Note: the PDK is modified. The flow below ran on IHP SG13G2 with a modified .lib file, in which the cells' delays, pin capacitances and power were randomly rescaled. The results are therefore not those of the original IHP SG13G2. The other PDK files (.lef, .gds, wire RC) are unchanged.

==> config.mk <==
export PLATFORM = ihp-sg13g2
export DESIGN_NAME = r_ordering_unit_flat
export DESIGN_NICKNAME = d
export VERILOG_FILES = /design/src/rtl/r_ordering_unit_if.sv /design/src/rtl/r_ordering_unit.sv /design/src/flat_wrapper.sv
export SDC_FILE = /design/constraint.sdc
export NUM_CORES = 1
export LEC_CHECK = 0
export BUFFER_PORTS_ARGS = -buffer_cell sg13g2_buf_2
export CAP_MARGIN = 20
export CORE_ASPECT_RATIO = 2
export CORE_MARGIN = 20
export CORE_UTILIZATION = 54
export CTS_CLUSTER_DIAMETER = 200
export CTS_CLUSTER_SIZE = 4
export DETAILED_ROUTE_END_ITERATION = 16
export GPL_TIMING_DRIVEN = 0
export LIB_FILES = /design/modified/sg13g2_stdcell_typ_1p20V_25C.lib
export MAX_ROUTING_LAYER = Metal4
export PLACE_DENSITY = 0.78
export SKIP_CTS_REPAIR_TIMING = 1
export SLEW_MARGIN = 0
export SYNTH_ARGS = -nofsm -noshare
export SYNTH_HDL_FRONTEND = slang
export SYNTH_SLANG_ARGS = --single-unit
==> constraint.sdc <==
create_clock -name clk -period 2.65 [get_ports clk]
set_input_delay 0.53 -clock clk [delete_from_list [all_inputs] [get_ports clk]]
set_output_delay 0.53 -clock clk [all_outputs]
set_load 0.02 [all_outputs]
==> src/rtl/r_ordering_unit_if.sv <==
// R-channel beat bundle shared between the response buffer, the reorder unit and the master.
interface r_if #(
    parameter int ID_WIDTH   = 32,
    parameter int DATA_WIDTH = 64,
    parameter int RESP_WIDTH = 2
);
    logic                  valid;
    logic                  ready;
    logic [ID_WIDTH-1:0]   id;
    logic [DATA_WIDTH-1:0] data;
    logic [RESP_WIDTH-1:0] resp;
    logic                  last;

    modport sender   (output valid, id, data, resp, last, input  ready);
    modport receiver (input  valid, id, data, resp, last, output ready);
endinterface

==> src/rtl/r_ordering_unit.sv <==
// Reorders tagged single-beat R responses back into AR allocation order.
module r_ordering_unit #(
    parameter int  ID_WIDTH   = 32,
    parameter int  DATA_WIDTH = 64,
    parameter int  RESP_WIDTH = 2,
    parameter int  DEPTH      = 8,
    localparam int TAG_W      = $clog2(DEPTH),
    localparam int CNT_W      = $clog2(DEPTH + 1)
) (
    input  logic             clk,
    input  logic             rst,
    input  logic             alloc_valid,
    output logic             alloc_ready,
    input  logic [ID_WIDTH-1:0] alloc_orig_id,
    output logic [TAG_W-1:0] alloc_tag,
    r_if.receiver            r_in,
    r_if.sender              r_out,
    output logic [CNT_W-1:0] count,
    output logic             err_unexpected
);
    // Bit 0 marks PENDING, bit 1 marks FILLED, so tests need only single-bit logic.
    localparam logic [1:0] ST_FREE   = 2'b00;
    localparam logic [1:0] ST_PEND   = 2'b01;
    localparam logic [1:0] ST_FILLED = 2'b10;

    logic [1:0]            st        [DEPTH];
    logic [ID_WIDTH-1:0]   orig_mem  [DEPTH];
    logic [DATA_WIDTH-1:0] data_mem  [DEPTH];
    logic [RESP_WIDTH-1:0] resp_mem  [DEPTH];
    logic                  last_mem  [DEPTH];

    logic [TAG_W-1:0] hd;
    logic [TAG_W-1:0] tl;
    logic [TAG_W-1:0] in_tag;
    logic [CNT_W-1:0] cnt;
    logic             err;
    logic             in_upper;
    logic             alloc_fire;
    logic             fill;
    logic             head_filled;
    logic             retire;

    assign in_tag      = r_in.id[TAG_W-1:0];
    assign in_upper    = |r_in.id[ID_WIDTH-1:TAG_W];
    assign alloc_ready = ~st[tl][0] & ~st[tl][1];
    assign alloc_tag   = tl;
    assign alloc_fire  = alloc_valid & alloc_ready;
    assign fill        = r_in.valid & ~in_upper & st[in_tag][0] & ~st[in_tag][1];
    assign head_filled = st[hd][1];
    assign retire      = head_filled & r_out.ready;

    assign r_in.ready  = 1'b1;

    // Head slot is presented straight from storage; payload is masked when not FILLED.
    assign r_out.valid = head_filled;
    assign r_out.id    = {ID_WIDTH{head_filled}} & orig_mem[hd];
    assign r_out.data  = {DATA_WIDTH{head_filled}} & data_mem[hd];
    assign r_out.resp  = {RESP_WIDTH{head_filled}} & resp_mem[hd];
    assign r_out.last  = head_filled & last_mem[hd];

    assign count          = cnt;
    assign err_unexpected = err;

    always_ff @(posedge clk or posedge rst) begin
        if (rst) begin
            for (int i = 0; i < DEPTH; i++) st[i] <= ST_FREE;
            hd  <= '0;
            tl  <= '0;
            cnt <= '0;
            err <= 1'b0;
        end else begin
            if (alloc_fire) begin
                st[tl] <= ST_PEND;
                tl     <= tl + 1'b1;
            end
            if (fill) st[in_tag] <= ST_FILLED;
            if (retire) begin
                st[hd] <= ST_FREE;
                hd     <= hd + 1'b1;
            end
            cnt <= cnt + CNT_W'(alloc_fire) - CNT_W'(retire);
            err <= r_in.valid & ~fill;
        end
    end

    // Payload storage carries no reset; validity is tracked solely by st.
    always_ff @(posedge clk) begin
        if (alloc_fire) orig_mem[tl] <= alloc_orig_id;
        if (fill) begin
            data_mem[in_tag] <= r_in.data;
            resp_mem[in_tag] <= r_in.resp;
            last_mem[in_tag] <= r_in.last;
        end
    end
endmodule

==> src/flat_wrapper.sv <==
// flat-port wrapper written by rule: the top's interface ports become plain ports
module r_ordering_unit_flat 
#(
    parameter int  ID_WIDTH   = 32,
    parameter int  DATA_WIDTH = 64,
    parameter int  RESP_WIDTH = 2,
    parameter int  DEPTH      = 8,
    localparam int TAG_W      = $clog2(DEPTH),
    localparam int CNT_W      = $clog2(DEPTH + 1)
)
  (clk, rst, alloc_valid, alloc_ready, alloc_orig_id, alloc_tag, count, err_unexpected, r_in_valid, r_in_id, r_in_data, r_in_resp, r_in_last, r_in_ready, r_out_valid, r_out_id, r_out_data, r_out_resp, r_out_last, r_out_ready);
  r_if #(.ID_WIDTH(ID_WIDTH), .DATA_WIDTH(DATA_WIDTH), .RESP_WIDTH(RESP_WIDTH)) r_in_i ();
  r_if #(.ID_WIDTH(ID_WIDTH), .DATA_WIDTH(DATA_WIDTH), .RESP_WIDTH(RESP_WIDTH)) r_out_i ();
  input  logic clk;
  input  logic rst;
  input  logic alloc_valid;
  output logic alloc_ready;
  input  logic [ID_WIDTH-1:0] alloc_orig_id;
  output logic [TAG_W-1:0] alloc_tag;
  output logic [CNT_W-1:0] count;
  output logic err_unexpected;
  input wire logic [$bits(r_in_i.valid)-1:0] r_in_valid;
  input wire logic [$bits(r_in_i.id)-1:0] r_in_id;
  input wire logic [$bits(r_in_i.data)-1:0] r_in_data;
  input wire logic [$bits(r_in_i.resp)-1:0] r_in_resp;
  input wire logic [$bits(r_in_i.last)-1:0] r_in_last;
  output wire logic [$bits(r_in_i.ready)-1:0] r_in_ready;
  output wire logic [$bits(r_out_i.valid)-1:0] r_out_valid;
  output wire logic [$bits(r_out_i.id)-1:0] r_out_id;
  output wire logic [$bits(r_out_i.data)-1:0] r_out_data;
  output wire logic [$bits(r_out_i.resp)-1:0] r_out_resp;
  output wire logic [$bits(r_out_i.last)-1:0] r_out_last;
  input wire logic [$bits(r_out_i.ready)-1:0] r_out_ready;
  assign r_in_i.valid = r_in_valid;
  assign r_in_i.id = r_in_id;
  assign r_in_i.data = r_in_data;
  assign r_in_i.resp = r_in_resp;
  assign r_in_i.last = r_in_last;
  assign r_in_ready = r_in_i.ready;
  assign r_out_valid = r_out_i.valid;
  assign r_out_id = r_out_i.id;
  assign r_out_data = r_out_i.data;
  assign r_out_resp = r_out_i.resp;
  assign r_out_last = r_out_i.last;
  assign r_out_i.ready = r_out_ready;
  r_ordering_unit #(.ID_WIDTH(ID_WIDTH), .DATA_WIDTH(DATA_WIDTH), .RESP_WIDTH(RESP_WIDTH), .DEPTH(DEPTH)) u_core (.clk(clk), .rst(rst), .alloc_valid(alloc_valid), .alloc_ready(alloc_ready), .alloc_orig_id(alloc_orig_id), .alloc_tag(alloc_tag), .r_in(r_in_i), .r_out(r_out_i), .count(count), .err_unexpected(err_unexpected));
endmodule
==> ihp-sg13g2_excerpts/config.mk <==
# Excerpt of ihp-sg13g2/config.mk
# A value set with ?= is a default, which the design's own settings replace.
export DONT_USE_CELLS += \
sg13g2_lgcp_1 \
sg13g2_sighold \
sg13g2_slgcp_1 \
sg13g2_dfrbp_2
export IO_PLACER_V ?= Metal2
export IO_PLACER_H ?= Metal3
export MIN_ROUTING_LAYER    ?= Metal2
export MAX_ROUTING_LAYER    ?= Metal5
==> ihp-sg13g2_excerpts/tech.lef <==
# Excerpt of ihp-sg13g2/lef/sg13g2_tech.lef
LAYER Metal1
  TYPE ROUTING ;
  DIRECTION HORIZONTAL ;
  PITCH 0.42 ;
  WIDTH 0.16 ;
END Metal1
LAYER Metal2
  TYPE ROUTING ;
  DIRECTION VERTICAL ;
  PITCH 0.48 ;
  WIDTH 0.20 ;
END Metal2
LAYER Metal3
  TYPE ROUTING ;
  DIRECTION HORIZONTAL ;
  PITCH 0.42 ;
  WIDTH 0.20 ;
END Metal3
LAYER Metal4
  TYPE ROUTING ;
  DIRECTION VERTICAL ;
  PITCH 0.48 ;
  WIDTH 0.20 ;
END Metal4
LAYER Metal5
  TYPE ROUTING ;
  DIRECTION HORIZONTAL ;
  PITCH 0.42 ;
  WIDTH 0.20 ;
END Metal5
# Excerpt of ihp-sg13g2/lef/sg13g2_stdcell.lef
SITE CoreSite
  CLASS CORE ;
  SIZE 0.48 BY 3.78 ;
END CoreSite
==> ihp-sg13g2_excerpts/setRC.tcl <==
# Excerpt of ihp-sg13g2/setRC.tcl
# kohm/um and pF/um, for estimates until the routed wires are extracted.
set_layer_rc -layer Metal2 -resistance 2.53519E-03 -capacitance 1.69121E-04
set_layer_rc -layer Metal3 -resistance 1.54329E-03 -capacitance 1.82832E-04
set_layer_rc -layer Metal4 -resistance 6.31424E-04 -capacitance 1.66454E-04
set_layer_rc -layer Metal5 -resistance 6.84051E-04 -capacitance 8.57431E-05
set_wire_rc -signal -resistance 2.07259E-03 -capacitance 1.73072E-04
set_wire_rc -clock -resistance 2.48603E-03 -capacitance 1.44812E-04
==> ihp-sg13g2_excerpts/modified/cells.lib <==
/* modified .lib: these are not the original PDK's values */
/* Excerpt of the modified library that the flow read. It holds, for a selection of cell families,
   the type with the most total area after synthesis of run 1. Some cells of the worst setup path
   after layout of run 1 are included. Delay tables are given for some arcs of that path, cut to the
   rows and columns near its slews and loads. Where several tables fit an arc's edges, the slowest
   sets its delay; tables that set no delay on this path are left out. The other tables are samples,
   cut to their first index points. Everything else is left out. */
/* /design/modified/sg13g2_stdcell_typ_1p20V_25C.lib (modified) */
library (sg13g2_stdcell_typ_1p20V_25C) {
  delay_model : table_lookup;
  capacitive_load_unit (1,pf);
  leakage_power_unit : "1pW";
  time_unit : "1ns";
  voltage_unit : "1V";
  nom_voltage : 1.2;
  power_lut_template (POWER_7x7ds1) {
    variable_1 : input_transition_time;
    variable_2 : total_output_net_capacitance;
  }
  lu_table_template (TIMING_DELAY_7x7ds1) {
    variable_1 : input_net_transition;
    variable_2 : total_output_net_capacitance;
  }
  power_lut_template (passive_POWER_7x1ds1) {
    variable_1 : input_transition_time;
  }
  cell (sg13g2_a221oi_1) {
    area : 14.5152;
    pin (Y) {
      direction : "output";
      function : "!((A1*A2)+(B1*B2)+C1)";
      max_capacitance : 0.3;
      timing () {
        related_pin : "B1";
        timing_sense : negative_unate;
        timing_type : combinational;
        when : "(A1 * !A2 * B2 * !C1)";
        cell_fall (TIMING_DELAY_7x7ds1) {
          index_1 ("0.0186, 0.0966");
          index_2 ("0.001, 0.0234");
          values ( \
            "0.0507256, 0.156003", \
            "0.0857311, 0.202982" \
          );
        }
      }
    }
    pin (A1) {
      direction : "input";
      capacitance : 0.00207658;
      rise_capacitance : 0.00205887;
      fall_capacitance : 0.00209429;
    }
    pin (A2) {
      direction : "input";
      capacitance : 0.00210173;
      rise_capacitance : 0.00213553;
      fall_capacitance : 0.00206793;
    }
    pin (B1) {
      direction : "input";
      capacitance : 0.00204717;
      rise_capacitance : 0.00204135;
      fall_capacitance : 0.00205299;
    }
    pin (B2) {
      direction : "input";
      capacitance : 0.00211441;
      rise_capacitance : 0.00215967;
      fall_capacitance : 0.00206916;
    }
    pin (C1) {
      direction : "input";
      capacitance : 0.00199913;
      rise_capacitance : 0.00205336;
      fall_capacitance : 0.0019449;
    }
  }
  cell (sg13g2_a22oi_1) {
    area : 10.8486;
    cell_leakage_power : 151.363;
    pin (Y) {
      direction : "output";
      function : "!((A1*A2)+(B1*B2))";
      max_capacitance : 0.3;
      internal_power () {
        related_pin : "B2";
        rise_power (POWER_7x7ds1) {
          index_1 ("0.0186, 0.0966, 0.174");
          index_2 ("0.001, 0.0234, 0.039");
          values ( \
            "0.00242259, 0.00265135, 0.00264031", \
            "0.00217468, 0.00243967, 0.00249623", \
            "0.00222375, 0.00242149, 0.0024135" \
          );
        }
      }
    }
    pin (A1) {
      direction : "input";
      capacitance : 0.00217253;
      rise_capacitance : 0.0021564;
      fall_capacitance : 0.00218865;
    }
    pin (A2) {
      direction : "input";
      capacitance : 0.00216698;
      rise_capacitance : 0.00220294;
      fall_capacitance : 0.00213103;
    }
    pin (B1) {
      direction : "input";
      capacitance : 0.00212651;
      rise_capacitance : 0.00222253;
      fall_capacitance : 0.00203049;
    }
    pin (B2) {
      direction : "input";
      capacitance : 0.00211077;
      rise_capacitance : 0.00215515;
      fall_capacitance : 0.0020664;
    }
  }
  cell (sg13g2_and2_1) {
    area : 9.072;
    cell_leakage_power : 323.384;
    pin (X) {
      direction : "output";
      function : "(A*B)";
      max_capacitance : 0.3;
      timing () {
        related_pin : "A";
        timing_sense : positive_unate;
        timing_type : combinational;
        cell_rise (TIMING_DELAY_7x7ds1) {
          index_1 ("0.0186, 0.0966, 0.174");
          index_2 ("0.001, 0.0234, 0.039");
          values ( \
            "0.0656345, 0.133731, 0.176997", \
            "0.0975023, 0.166563, 0.209753", \
            "0.118415, 0.188293, 0.231708" \
          );
        }
      }
    }
    pin (A) {
      direction : "input";
      capacitance : 0.00180522;
      rise_capacitance : 0.0018065;
      fall_capacitance : 0.00180393;
    }
    pin (B) {
      direction : "input";
      capacitance : 0.00180065;
      rise_capacitance : 0.00183854;
      fall_capacitance : 0.00176275;
    }
  }
  cell (sg13g2_buf_1) {
    area : 7.2576;
    cell_leakage_power : 216.221;
    pin (X) {
      direction : "output";
      function : "A";
      max_capacitance : 0.3;
    }
    pin (A) {
      direction : "input";
      capacitance : 0.00237656;
      rise_capacitance : 0.00240737;
      fall_capacitance : 0.00234575;
    }
  }
  cell (sg13g2_buf_8) {
    area : 23.5872;
    pin (X) {
      direction : "output";
      function : "A";
      max_capacitance : 2.4;
      timing () {
        related_pin : "A";
        timing_sense : positive_unate;
        timing_type : combinational;
        cell_rise (TIMING_DELAY_7x7ds1) {
          index_1 ("0.0966, 0.174, 0.3294");
          index_2 ("0.001, 0.1872");
          values ( \
            "0.163937, 0.293466", \
            "0.206983, 0.339948", \
            "0.269227, 0.410002" \
          );
        }
      }
    }
    pin (A) {
      direction : "input";
      capacitance : 0.00899407;
      rise_capacitance : 0.00914429;
      fall_capacitance : 0.00884386;
    }
  }
  cell (sg13g2_dfrbpq_1) {
    area : 48.9888;
    cell_leakage_power : 587.093;
    pin (Q) {
      direction : "output";
      function : "IQ";
      max_capacitance : 0.3;
    }
    pin (CLK) {
      direction : "input";
      capacitance : 0.00246502;
      rise_capacitance : 0.00264272;
      fall_capacitance : 0.00225769;
      internal_power () {
        rise_power (passive_POWER_7x1ds1) {
          index_1 ("0.0186, 0.0966");
          values ( \
            "0.00961072, 0.00927463" \
          );
        }
      }
    }
    pin (D) {
      direction : "input";
      capacitance : 0.00126346;
      rise_capacitance : 0.00125448;
      fall_capacitance : 0.00127245;
    }
    pin (RESET_B) {
      direction : "input";
      capacitance : 0.00452713;
      rise_capacitance : 0.00453597;
      fall_capacitance : 0.00451976;
    }
    ff (IQ,IQN) {
      clear : "RESET_B'";
      clocked_on : "CLK";
      next_state : "D";
    }
  }
  cell (sg13g2_dfrbpq_2) {
    area : 50.8032;
    pin (Q) {
      direction : "output";
      function : "IQ";
      max_capacitance : 0.6;
      timing () {
        related_pin : "CLK";
        timing_sense : non_unate;
        timing_type : rising_edge;
        cell_rise (TIMING_DELAY_7x7ds1) {
          index_1 ("0.0186, 0.0966, 0.174");
          index_2 ("0.001, 0.0468, 0.078");
          values ( \
            "0.251219, 0.358868, 0.424206", \
            "0.307542, 0.415177, 0.480467", \
            "0.346073, 0.453684, 0.518911" \
          );
        }
      }
    }
    pin (CLK) {
      direction : "input";
      capacitance : 0.00247336;
      rise_capacitance : 0.00265137;
      fall_capacitance : 0.00226568;
    }
    pin (D) {
      direction : "input";
      capacitance : 0.00126672;
      rise_capacitance : 0.00125786;
      fall_capacitance : 0.00127558;
    }
    pin (RESET_B) {
      direction : "input";
      capacitance : 0.00456634;
      rise_capacitance : 0.00457556;
      fall_capacitance : 0.00455866;
    }
    ff (IQ,IQN) {
      clear : "RESET_B'";
      clocked_on : "CLK";
      next_state : "D";
    }
  }
  cell (sg13g2_inv_1) {
    area : 5.4432;
    cell_leakage_power : 69.3035;
    pin (Y) {
      direction : "output";
      function : "!(A)";
      max_capacitance : 0.3;
      timing () {
        related_pin : "A";
        timing_sense : negative_unate;
        timing_type : combinational;
        cell_rise (TIMING_DELAY_7x7ds1) {
          index_1 ("0.0186, 0.0966");
          index_2 ("0.001, 0.0234, 0.039");
          values ( \
            "0.0207703, 0.0857459, 0.129418", \
            "0.0402317, 0.128653, 0.174065" \
          );
        }
      }
    }
    pin (A) {
      direction : "input";
      capacitance : 0.00215059;
      rise_capacitance : 0.0021894;
      fall_capacitance : 0.00211178;
    }
  }
  cell (sg13g2_mux2_1) {
    area : 18.144;
    cell_leakage_power : 453.264;
    pin (X) {
      direction : "output";
      function : "(!S*A0)+(S*A1)";
      max_capacitance : 0.3;
      timing () {
        related_pin : "A0";
        timing_sense : positive_unate;
        timing_type : combinational;
        cell_rise (TIMING_DELAY_7x7ds1) {
          index_1 ("0.0186, 0.0966, 0.174");
          index_2 ("0.001, 0.0234");
          values ( \
            "0.102647, 0.1944", \
            "0.148788, 0.240974", \
            "0.180187, 0.273533" \
          );
        }
      }
      internal_power () {
        related_pin : "S";
        rise_power (POWER_7x7ds1) {
          index_1 ("0.0186, 0.0966, 0.174");
          index_2 ("0.001, 0.0234");
          values ( \
            "0.00989368, 0.0103085", \
            "0.00979412, 0.0101879", \
            "0.00976011, 0.0100768" \
          );
        }
      }
    }
    pin (A0) {
      direction : "input";
      capacitance : 0.00230786;
      rise_capacitance : 0.0023431;
      fall_capacitance : 0.00227261;
    }
    pin (A1) {
      direction : "input";
      capacitance : 0.00239423;
      rise_capacitance : 0.00242933;
      fall_capacitance : 0.00235913;
    }
    pin (S) {
      direction : "input";
      capacitance : 0.00419176;
      rise_capacitance : 0.00423017;
      fall_capacitance : 0.00415334;
    }
  }
  cell (sg13g2_nand2_2) {
    area : 10.8864;
    pin (Y) {
      direction : "output";
      function : "!(A*B)";
      max_capacitance : 0.6;
      timing () {
        related_pin : "A";
        timing_sense : negative_unate;
        timing_type : combinational;
        cell_fall (TIMING_DELAY_7x7ds1) {
          index_1 ("0.0186, 0.0966");
          index_2 ("0.001, 0.0468, 0.078");
          values ( \
            "0.0283142, 0.131057, 0.198885", \
            "0.0496375, 0.173283, 0.241935" \
          );
        }
      }
    }
    pin (A) {
      direction : "input";
      capacitance : 0.00402597;
      rise_capacitance : 0.00409264;
      fall_capacitance : 0.0039593;
    }
    pin (B) {
      direction : "input";
      capacitance : 0.00411345;
      rise_capacitance : 0.00428566;
      fall_capacitance : 0.00394124;
    }
  }
  cell (sg13g2_nand3_1) {
    area : 9.072;
    cell_leakage_power : 158.676;
    pin (Y) {
      direction : "output";
      function : "!(A*B*C)";
      max_capacitance : 0.3;
    }
    pin (A) {
      direction : "input";
      capacitance : 0.00207343;
      rise_capacitance : 0.00209933;
      fall_capacitance : 0.00204754;
    }
    pin (B) {
      direction : "input";
      capacitance : 0.00216683;
      rise_capacitance : 0.00224274;
      fall_capacitance : 0.00209093;
    }
    pin (C) {
      direction : "input";
      capacitance : 0.002145;
      rise_capacitance : 0.00223218;
      fall_capacitance : 0.00205782;
    }
  }
  cell (sg13g2_nor2_2) {
    area : 10.8864;
    pin (Y) {
      direction : "output";
      function : "!(A+B)";
      max_capacitance : 0.3;
      timing () {
        related_pin : "A";
        timing_sense : negative_unate;
        timing_type : combinational;
        cell_rise (TIMING_DELAY_7x7ds1) {
          index_1 ("0.0186, 0.0966");
          index_2 ("0.001, 0.0234");
          values ( \
            "0.0606677, 0.163553", \
            "0.0966013, 0.210823" \
          );
        }
      }
    }
    pin (A) {
      direction : "input";
      capacitance : 0.00568725;
      rise_capacitance : 0.00564245;
      fall_capacitance : 0.00573206;
    }
    pin (B) {
      direction : "input";
      capacitance : 0.00549223;
      rise_capacitance : 0.0056361;
      fall_capacitance : 0.00534836;
    }
  }
  cell (sg13g2_nor4_2) {
    area : 21.7728;
    cell_leakage_power : 239.442;
    pin (Y) {
      direction : "output";
      function : "!(A+B+C+D)";
      max_capacitance : 0.6;
    }
    pin (A) {
      direction : "input";
      capacitance : 0.0056437;
      rise_capacitance : 0.0055785;
      fall_capacitance : 0.00570889;
    }
    pin (B) {
      direction : "input";
      capacitance : 0.00560282;
      rise_capacitance : 0.00558581;
      fall_capacitance : 0.00561981;
    }
    pin (C) {
      direction : "input";
      capacitance : 0.00555862;
      rise_capacitance : 0.00558615;
      fall_capacitance : 0.00553109;
    }
    pin (D) {
      direction : "input";
      capacitance : 0.00542329;
      rise_capacitance : 0.00560431;
      fall_capacitance : 0.00524227;
    }
  }
  cell (sg13g2_o21ai_1) {
    area : 9.072;
    cell_leakage_power : 139.304;
    pin (Y) {
      direction : "output";
      function : "!((A1+A2)*B1)";
      max_capacitance : 0.3;
      timing () {
        related_pin : "A1";
        timing_sense : negative_unate;
        timing_type : combinational;
        cell_rise (TIMING_DELAY_7x7ds1) {
          index_1 ("0.0186, 0.0966");
          index_2 ("0.001, 0.0234");
          values ( \
            "0.0701836, 0.234808", \
            "0.100116, 0.268834" \
          );
        }
      }
    }
    pin (A1) {
      direction : "input";
      capacitance : 0.00252866;
      rise_capacitance : 0.00259813;
      fall_capacitance : 0.00245919;
    }
    pin (A2) {
      direction : "input";
      capacitance : 0.00250545;
      rise_capacitance : 0.00264566;
      fall_capacitance : 0.00236525;
    }
    pin (B1) {
      direction : "input";
      capacitance : 0.00240722;
      rise_capacitance : 0.00247472;
      fall_capacitance : 0.00233973;
    }
  }
  cell (sg13g2_or2_1) {
    area : 9.072;
    cell_leakage_power : 264.258;
    pin (X) {
      direction : "output";
      function : "(A+B)";
      max_capacitance : 0.3;
      timing () {
        related_pin : "A";
        timing_sense : positive_unate;
        timing_type : combinational;
        cell_rise (TIMING_DELAY_7x7ds1) {
          index_1 ("0.0186, 0.0966, 0.174");
          index_2 ("0.001, 0.0234");
          values ( \
            "0.0924414, 0.200639", \
            "0.15339, 0.262446", \
            "0.192695, 0.303177" \
          );
        }
      }
    }
    pin (A) {
      direction : "input";
      capacitance : 0.00249344;
      rise_capacitance : 0.00248389;
      fall_capacitance : 0.00250297;
    }
    pin (B) {
      direction : "input";
      capacitance : 0.00232009;
      rise_capacitance : 0.00237245;
      fall_capacitance : 0.00226772;
    }
  }
  cell (sg13g2_tiehi) {
    area : 7.2576;
    cell_leakage_power : 121.358;
    pin (L_HI) {
      direction : "output";
      function : "1";
    }
  }
  cell (sg13g2_xnor2_1) {
    area : 14.5152;
    cell_leakage_power : 407.063;
    pin (Y) {
      direction : "output";
      function : "!(A^B)";
      max_capacitance : 0.3;
      timing () {
        related_pin : "A";
        timing_sense : non_unate;
        timing_type : combinational;
        cell_rise (TIMING_DELAY_7x7ds1) {
          index_1 ("0.0186, 0.0966");
          index_2 ("0.001, 0.0234, 0.039");
          values ( \
            "0.0815942, 0.279622, 0.414521", \
            "0.122907, 0.327875, 0.463319" \
          );
        }
      }
    }
    pin (A) {
      direction : "input";
      capacitance : 0.00522826;
      rise_capacitance : 0.00525913;
      fall_capacitance : 0.0051974;
    }
    pin (B) {
      direction : "input";
      capacitance : 0.00473213;
      rise_capacitance : 0.00475194;
      fall_capacitance : 0.00471232;
    }
  }
}
(results with the modified .lib)
Cells and area after synthesis of run 1, for the excerpt's cell types:

Cells by type
* dfrbpq_1: count 819, total area 40121.8 um^2
* mux2_1: count 800, total area 14515.2 um^2
* a22oi_1: count 205, total area 2224.0 um^2
* buf_1: count 170, total area 1233.8 um^2
* buf_8: count 42, total area 990.7 um^2
* nand3_1: count 106, total area 961.6 um^2
* and2_1: count 103, total area 934.4 um^2
* a221oi_1: count 13, total area 188.7 um^2
* nor4_2: count 8, total area 174.2 um^2
* inv_1: count 24, total area 130.6 um^2
* or2_1: count 13, total area 117.9 um^2
* xnor2_1: count 7, total area 101.6 um^2
* o21ai_1: count 7, total area 63.5 um^2
* nand2_2: count 1, total area 10.9 um^2
* nor2_2: count 1, total area 10.9 um^2
* tiehi: count 1, total area 7.3 um^2
* types not in the excerpt (22): count 409, total area 7094.3 um^2
* total: count 2729, total area 68881.4 um^2

Slew, load and delay along the final worst setup path of run 1:

Extracted parasitics: loads include the wires, and delays are computed at the effective capacitance, not at the whole load.

* kind: flip-flop to output port
* clock arrival at the launching flip-flop: 0.8357 ns

Arcs
* dfrbpq_2: arc CLK->Q, edge in and out rise->rise, input wire delay 0.0000 ns, input slew 0.0393 ns, output load 0.0364 pF, arc delay 0.3491 ns
* buf_8: arc A->X, edge in and out rise->rise, input wire delay 0.0004 ns, input slew 0.1263 ns, output load 0.0319 pF, arc delay 0.2021 ns
* buf_16: arc A->X, edge in and out rise->rise, input wire delay 0.0003 ns, input slew 0.0582 ns, output load 0.0477 pF, arc delay 0.1474 ns
* nand2_2: arc A->Y, edge in and out rise->fall, input wire delay 0.0006 ns, input slew 0.0472 ns, output load 0.0226 pF, arc delay 0.0880 ns
* nor2_2: arc A->Y, edge in and out fall->rise, input wire delay 0.0002 ns, input slew 0.0844 ns, output load 0.0233 pF, arc delay 0.2025 ns
* buf_8: arc A->X, edge in and out rise->rise, input wire delay 0.0006 ns, input slew 0.1856 ns, output load 0.0826 pF, arc delay 0.2687 ns
* buf_16: arc A->X, edge in and out rise->rise, input wire delay 0.0026 ns, input slew 0.1012 ns, output load 0.0364 pF, arc delay 0.1787 ns
* buf_16: arc A->X, edge in and out rise->rise, input wire delay 0.0012 ns, input slew 0.0463 ns, output load 0.0863 pF, arc delay 0.1489 ns
* buf_16: arc A->X, edge in and out rise->rise, input wire delay 0.0060 ns, input slew 0.0621 ns, output load 0.0318 pF, arc delay 0.1454 ns
* buf_16: arc A->X, edge in and out rise->rise, input wire delay 0.0005 ns, input slew 0.0414 ns, output load 0.0946 pF, arc delay 0.1474 ns
* a221oi_1: arc B1->Y, edge in and out rise->fall, input wire delay 0.0052 ns, input slew 0.0650 ns, output load 0.0098 pF, arc delay 0.1157 ns
* nor2_2: arc B->Y, edge in and out fall->rise, input wire delay 0.0002 ns, input slew 0.1201 ns, output load 0.0161 pF, arc delay 0.1744 ns
* buf_8: arc A->X, edge in and out rise->rise, input wire delay 0.0003 ns, input slew 0.1719 ns, output load 0.0510 pF, arc delay 0.2406 ns

* arrival time: 3.2653 ns
* required time: 2.1200 ns
* slack: -1.1453 ns

(results with the modified .lib)
==> impl_metrics.csv, run 1 <==
group,metric,value,unit
cells_and_area,area_growth,46.6,%
drt,ant_nets,0,
placed_design,pre_cts_ws,-2.47,ns
drt,viasPerCell,7.17,
die,initial_core_util,0.548,
die,die_area,0.159,mm^2
worst_setup_path,end_kind,"output pin",
worst_setup_path,cp_common_cell,"buf_16",
drt,metal3WireLength,72600,um
drt,detail_route.wl_per_cell,49.2,um
worst_setup_path,cp_max_fo,8,
worst_setup_path,start_kind,"flip-flop",
cts,cts_buffers,254,
placed_design,dp.cells,3842,
timing,rsz0062_at_grt,"yes",
cts,clk_latency,0.84,ns
cts,root_buffer,"buf_16",
placed_design,hpwl,119000,um
worst_setup_path,slowest_delay,0.35,ns
placed_design,port_buffers,143,
synth,synth_area_per_cell,25.2,um^2
die,die_width,293,um
worst_setup_path,cp_cell_sequence,"buf_8 -> buf_16 -> nand2_2 -> nor2_2 -> buf_8 -> buf_16 -> buf_16 -> buf_16 -> buf_16 -> a221oi_1 -> nor2_2 -> buf_8",
worst_setup_path,worst-path-buf-inv,8,
worst_setup_path,crit_slowest_cell,"dfrbpq_2",
synth,ys_ff_latch,819,
synth,synth_cells,2729,
drt,dr.pass1.iters,5,
timing,worst_pin_slew,0.734,ns
worst_hold_path,hold_path_class,"input pin to flip-flop",
die,tap_cells,0,
grt,grt_pass1_wl,230000,um
grt,grt_usage,0.179,
drt,vias,30500,
drt,wl_metal2,110000,um
cells_and_area,layout.cells.non_filler,4260,
grt,overflow,0,
timing,hold_violations,0,
grt,antenna_found_initial,1,
timing,fin_crit_sh,1.43,
synth,syn_area,0.0689,mm^2
timing,drv_slew,0,
drt,drc,0,
die,dieHeight,545,um
power_and_ir_drop,ir_drop,9.78,mV
drt,metal4_length,26600,um
worst_setup_path,crit_family,"buffers and inverters",
grt,grt_pass1_vias,27100,
run_status,violations,"fanout limit, setup timing",
cells_and_area,drive_above_1_share,0.222,
timing,drv_fanout,1,
timing,slew_headroom,0.707,
worst_setup_path,required,2.12,ns
power_and_ir_drop,power.density,520,mW/mm^2
timing,fin_skew,0.0324,ns
worst_setup_path,critical_path_arrival,3.27,ns
cells_and_area,fin_nets,4382,
grt,grt_max_degree,17,
cts,cts_buffer_depth,4,
die,pin_count,246,
cts,cts_tree,"built",
cts,htreeDepth,5,
timing,finalSetupViolations,837,
timing,worst_hold_slack,0.0936,ns
die,rows,132,
die,coreArea,0.126,mm^2
placed_design,placed_area,0.0772,mm^2
run_status,status,"complete, but fails checks",
cts,cts.sinks,819,
power_and_ir_drop,p_leak,5.47,uW
timing,timing.final.ws_setup,-1.15,ns
drt,drt_iter0_markers,3339,
placed_design,gp_congestion,0.655,
synth,synth_seq_area_share,0.582,
cts,path_clk_slew,0.04,ns
job,drv_cap,0,
drt,drt-total-wl,210000,um
worst_setup_path,worst-setup-path-type,"flip-flop to output pin",
cells_and_area,fin_area,0.101,mm^2
timing,period_needed,3.80,ns
timing,max_freq,263,MHz
synth,yosysWarnings,1,
synth,synth_cell_types,38,
## flip-flops by register name, indices dropped and copies added (netlist names), 3 cells and up
signal,cells
u_core.st,16
u_core.last_mem,8
u_core.resp_mem,16
u_core.hd,3
u_core.orig_mem,256
u_core.data_mem,512
u_core.count,4
u_core.alloc_tag,3
## per-stage QoR
stage                      util  total power [uW]  setup TNS [ns]
final                     0.803             52500         -487.16
after global routing      0.803             53500         -524.27
after CTS                 0.711             47700         -756.40
after detailed placement  0.614             26900        -1138.46
after global placement    0.604             26200         -559.00
after floorplan               -             23700               0
## cells in the mapped netlist (all sizes together)
cell type	n	area, um^2
a21o	3	38.1
a21oi	19	172
a221oi	13	189
a22oi	205	2220
and2	103	934
and3	2	25.4
and4	1	14.5
buf	316	3680
dfrbpq	819	40100
inv	25	138
mux2	800	14500
mux4	97	3700
nand2	15	112
nand2b	104	949
nand3	106	962
nand4	4	43.5
nor2	23	171
nor2b	9	88.9
nor3	17	191
nor4	13	229
o21ai	7	63.5
or2	13	118
or3	2	25.4
or4	3	43.5
tiehi	1	7.26
xnor2	7	102
xor2	2	29.0
## tightest hold or removal path: cells and delay by family
family,cells,cell delay [ns]
AOI/OAI and AO/OA,1,0.07
buffers and inverters,1,0.12
and+or+nand+nor,2,0.15
## cells in the final DEF, fill, tap and decap left out, types with 97 or more instances in the layout
cell      netlist  final
buf_8          42    278
dfrbpq_1      819    813
mux2_1        800    800
tiehi           1    793
buf_16          6    449
a22oi_1       205    205
nand2b_1      103    103
nand3_1       106    106
buf_1         170    194
mux4_1         97     97
## report_power, final
group,switching [uW],internal (uW)
Combinational,5340,8110
Clock,5640,15700
Sequential,821,17000
## final cells by class
class / instances / area, um^2
plain buffers: 290 / 5560
repair buffers: 495 / 12100
tie cells: 793 / 5760
fillers: 3500 / 24800
multi-input cells: 1568 / 25100
diodes: 2 / 10.9
inverters: 25 / 171
flip-flops and latches: 819 / 40100
clock buffers: 268 / 12100
## cells by family after synthesis
group	count (synthesis)	synth area share
buffers and inverters	341	0.0554
AND/OR/NAND/NOR	415	0.0567
other	1	0.000105
multiplexers	897	0.264
AO/OA/AOI/OAI	247	0.0390
flip-flops	819	0.582
XOR/XNOR	9	0.00190
## routing by layer
metal	GRT usage	up-vias	part of all wire
Metal3	0.178	2374	0.35
Metal2	0.348	15200	0.53
Metal5	-	-	0
Metal1	-	13000	-
Metal4	0.0108	0	0.13
## final timing paths
check,startpoint,cells after the start,to,slack (ns)
worst max-delay path,u_core.hd[1]$_DFFE_PP0P_,12,r_out_data[30],-1.15
worst min-delay path,r_in_id[0],4,u_core.st[7]$_DFF_PP0_,0.09
worst max register to register,u_core.st[9]$_DFF_PP0_,16,u_core.data_mem[1][5]$_DFFE_PP_,-0.86
worst min register to register,u_core.orig_mem[4][30]$_DFFE_PP_,1,u_core.orig_mem[4][30]$_DFFE_PP_,0.47
max in group asynchronous,rst,4,u_core.count[2]$_DFF_PP0_,1.41
min in group asynchronous,rst,3,u_core.alloc_tag[0]$_DFFE_PP0P_,0.47
Power figures use the tool's default switching activity.
==> run 2, diff against run 1 <==
--- a/config.mk
+++ b/config.mk
@@ -5,6 +5,7 @@
 export SDC_FILE = /design/constraint.sdc
 export NUM_CORES = 1
 export LEC_CHECK = 0
+export ABC_AREA = 1
 export BUFFER_PORTS_ARGS = -buffer_cell sg13g2_buf_2
 export CAP_MARGIN = 20
 export CORE_ASPECT_RATIO = 2
(results with the modified .lib)
==> run 2 against run 1 <==
Compared with the run above: the run still ends with fanout limit, setup timing unresolved; count of clock-buffer cells in the layout unchanged; first-iteration DRC count is 100% higher; critical path type unchanged; largest power group unchanged; combinational power up 27%; highest routed layer unchanged.
==> impl_metrics.csv, run 2 <==
group,metric,value,unit
power_and_ir_drop,ir_drop,26.8,mV
power_and_ir_drop,p_total,55700,uW
synth,synth_common_cells,"1,403 x nand2_1, 1,012 x o21ai_1, 819 x dfrbpq_1",
placed_design,hpwl,187000,um
synth,syn_area,0.0720,mm^2
drt,viasPerCell,7.33,
cells_and_area,fin_nets,6332,
timing,finalSetupViolations,715,
grt,grt.busiest_layer,"Metal2",
worst_setup_path,worst-setup-path-type,"flip-flop to output pin",
timing,timing.final.ws_setup,-1.37,ns
timing,drv_slew,0,
timing,hold_violations,0,
worst_setup_path,start_kind,"flip-flop",
placed_design,dp.cells,5801,
drt,ant_nets,0,
grt,grt_pass1_vias,36300,
die,pin_count,246,
placed_design,gp_congestion,0.636,
worst_setup_path,critical_path_arrival,3.49,ns
drt,drc,0,
power_and_ir_drop,p_leak,5.45,uW
job,drv_cap,0,
worst_setup_path,cp_common_cell,"buf_8",
drt,detail_route.wl_per_cell,47.6,um
run_status,violations,"fanout limit, setup timing",
grt,grt_max_degree,17,
grt,grt_usage,0.259,
cells_and_area,largest_reg_flops,512,
drt,drt_iter0_markers,6681,
cts,cts_buffer_depth,4,
cts,cts.sinks,819,
synth,synth.most_common_cell,"nand2_1",
synth,synth_cell_types,24,
placed_design,port_buffers,241,
die,tap_cells,0,
cts,htreeDepth,5,
synth,yosysWarnings,1,
cells_and_area,area_growth,43.3,%
grt,grt_pass1_wl,334000,um
grt,antenna_found_initial,0,
synth,yosysTopAreaCell,"dfrbpq_1",
placed_design,placed_area,0.0821,mm^2
cts,root_buffer,"buf_16",
timing,worst_pin_slew,0.934,ns
die,coreArea,0.132,mm^2
timing,fin_crit_sh,1.52,
grt,metal4_usage,0.0681,
cells_and_area,seqCellArea,0.0401,mm^2
die,rows,135,
worst_setup_path,required,2.12,ns
worst_setup_path,cp_cell_sequence,"inv_2 -> nand2_1 -> inv_1 -> buf_8 -> buf_1 -> buf_8 -> o21ai_1 -> inv_1 -> o21ai_1 -> nand4_1 -> nand2_2 -> inv_4 -> buf_8",
synth,ys_ff_latch,819,
die,dieHeight,556,um
synth,synth_ff_type,"dfrbpq_1",
synth,synth_area_leaders,"dfrbpq_1 56%, nand2_1 14%, o21ai_1 13%, inv_1 3.3%, nand3_1 2.6%",
worst_setup_path,slowest_delay,0.69,ns
cells_and_area,fillers,4398,
cells_and_area,final_cell_mix,"1,383 x nand2_1, 1,012 x o21ai_1, 811 x dfrbpq_1",
grt,globalRoutemetal2Util,0.479,
cells_and_area,reg_top3,"u_core.data_mem: 512 flops, u_core.orig_mem: 256 flops",
worst_hold_path,hold_path_class,"input pin to flip-flop",
cells_and_area,final_common_cell,"nand2_1",
timing,rsz0062_at_grt,"yes",
cells_and_area,layout.cells.non_filler,6208,
grt,use_metal3,0.235,
cells_and_area,multi_input_area,0.0241,mm^2
cells_and_area,antenna_cells,0,
cts,cts_tree,"built",
cts,cts_buffers,254,
timing,drv_fanout,1,
timing,slew_headroom,0.628,
cts,clk_latency,0.86,ns
grt,overflow,0,
die,die_area,0.166,mm^2
drt,vias,45500,
drt,drt-total-wl,295000,um
die,initial_core_util,0.547,
timing,max_freq,249,MHz
synth,synth_cells,4463,
power_and_ir_drop,power.density,540,mW/mm^2
cts,path_clk_slew,0.04,ns
timing,period_needed,4.02,ns
worst_setup_path,crit_slowest_cell,"buf_1",
cells_and_area,largest-register,"u_core.data_mem",
timing,fin_skew,0.0435,ns
synth,synth_top_area_frac,0.557,
synth,synth_area_per_cell,16.1,um^2
cells_and_area,fin_area,0.103,mm^2
cells_and_area,drive_above_1_share,0.193,
drt,dr.pass1.iters,6,
die,die_width,298,um
run_status,status,"complete, but fails checks",
synth,synth_seq_area_share,0.557,
worst_setup_path,cp_max_fo,8,
worst_setup_path,end_kind,"output pin",
[run 2: cell count changes after synthesis, sizes merged, moves of 103 or more]
cell / before / now
a22oi: 205 / 81
and2: 103 / 0
inv: 25 / 461
nand2: 15 / 1412
mux2: 800 / 17
o21ai: 7 / 1012
[run 2: cell families after synthesis]
family	count (synthesis)	share of synthesized area
simple gates	1685	0.179
compound gates	1158	0.149
flops	819	0.557
buf+inv	777	0.109
mux	17	0.00428
xor+xnor	6	0.00121
other cells	1	0.000101
[run 2: area by class of cell]
type                       count  share of cell area
sequential                   819               0.389
timing repair buffer         697               0.115
inverter                     461              0.0265
clock buffer                 268               0.117
tie                          793              0.0558
multi-input combinational   2866               0.233
buffer                       304              0.0631
[run 2: critical path: cells and delay by family (launching register included)]
| kind | cells | cell delay (ns) |
|---|---|---|
| AND/OR/NAND/NOR | 3 | 0.30 |
| AO/OA/AOI/OAI | 2 | 0.20 |
| flip-flops | 1 | 0.33 |
| buffers and inverters | 8 | 1.81 |
[run 2: path summary, 6_finish.rpt]
kind,end,depth (start not counted),startpoint,slack (ns)
hold reg to reg,u_core.data_mem[2][37]$_DFFE_PP_,2,u_core.data_mem[2][37]$_DFFE_PP_,0.40
setup reg to reg,u_core.st[14]$_DFF_PP0_,17,u_core.hd[0]$_DFFE_PP0P_,-0.59
setup / recovery,r_out_data[53],13,u_core.hd[2]$_DFFE_PP0P_,-1.37
hold / removal,u_core.orig_mem[5][22]$_DFFE_PP_,3,alloc_orig_id[22],0.08
max in group asynchronous,u_core.st[4]$_DFF_PP0_,4,rst,1.64
min in group asynchronous,u_core.st[15]$_DFF_PP0_,4,rst,0.70
[run 2: metal layers]
metal   share of wire  routed length, um
Metal2           0.40             119000
Metal3           0.35             102000
Metal5              0                  0
Metal4           0.25              74000
[run 2: power breakdown]
| group | switching [uW] | internal (uW) |
|---|---|---|
| clock network | 5700 | 15700 |
| logic | 9450 | 7570 |
| registers | 650 | 16700 |
[run 2: through the flow]
| stage | hold slack (ns) | worst slack, ns | setup TNS (ns) | util |
|---|---|---|---|---|
| after detailed placement | 0.378 | -3.29 | -1141.43 | 0.624 |
| after global placement | 0.373 | -0.559 | -128.53 | 0.608 |
| after CTS | -0.155 | -4.27 | -942.25 | 0.717 |
| final | 0.0836 | -1.37 | -210.07 | 0.784 |
| after global routing | -0.0320 | -1.53 | -297.21 | 0.784 |
| after floorplan | 0.359 | 0.465 | 0 | - |
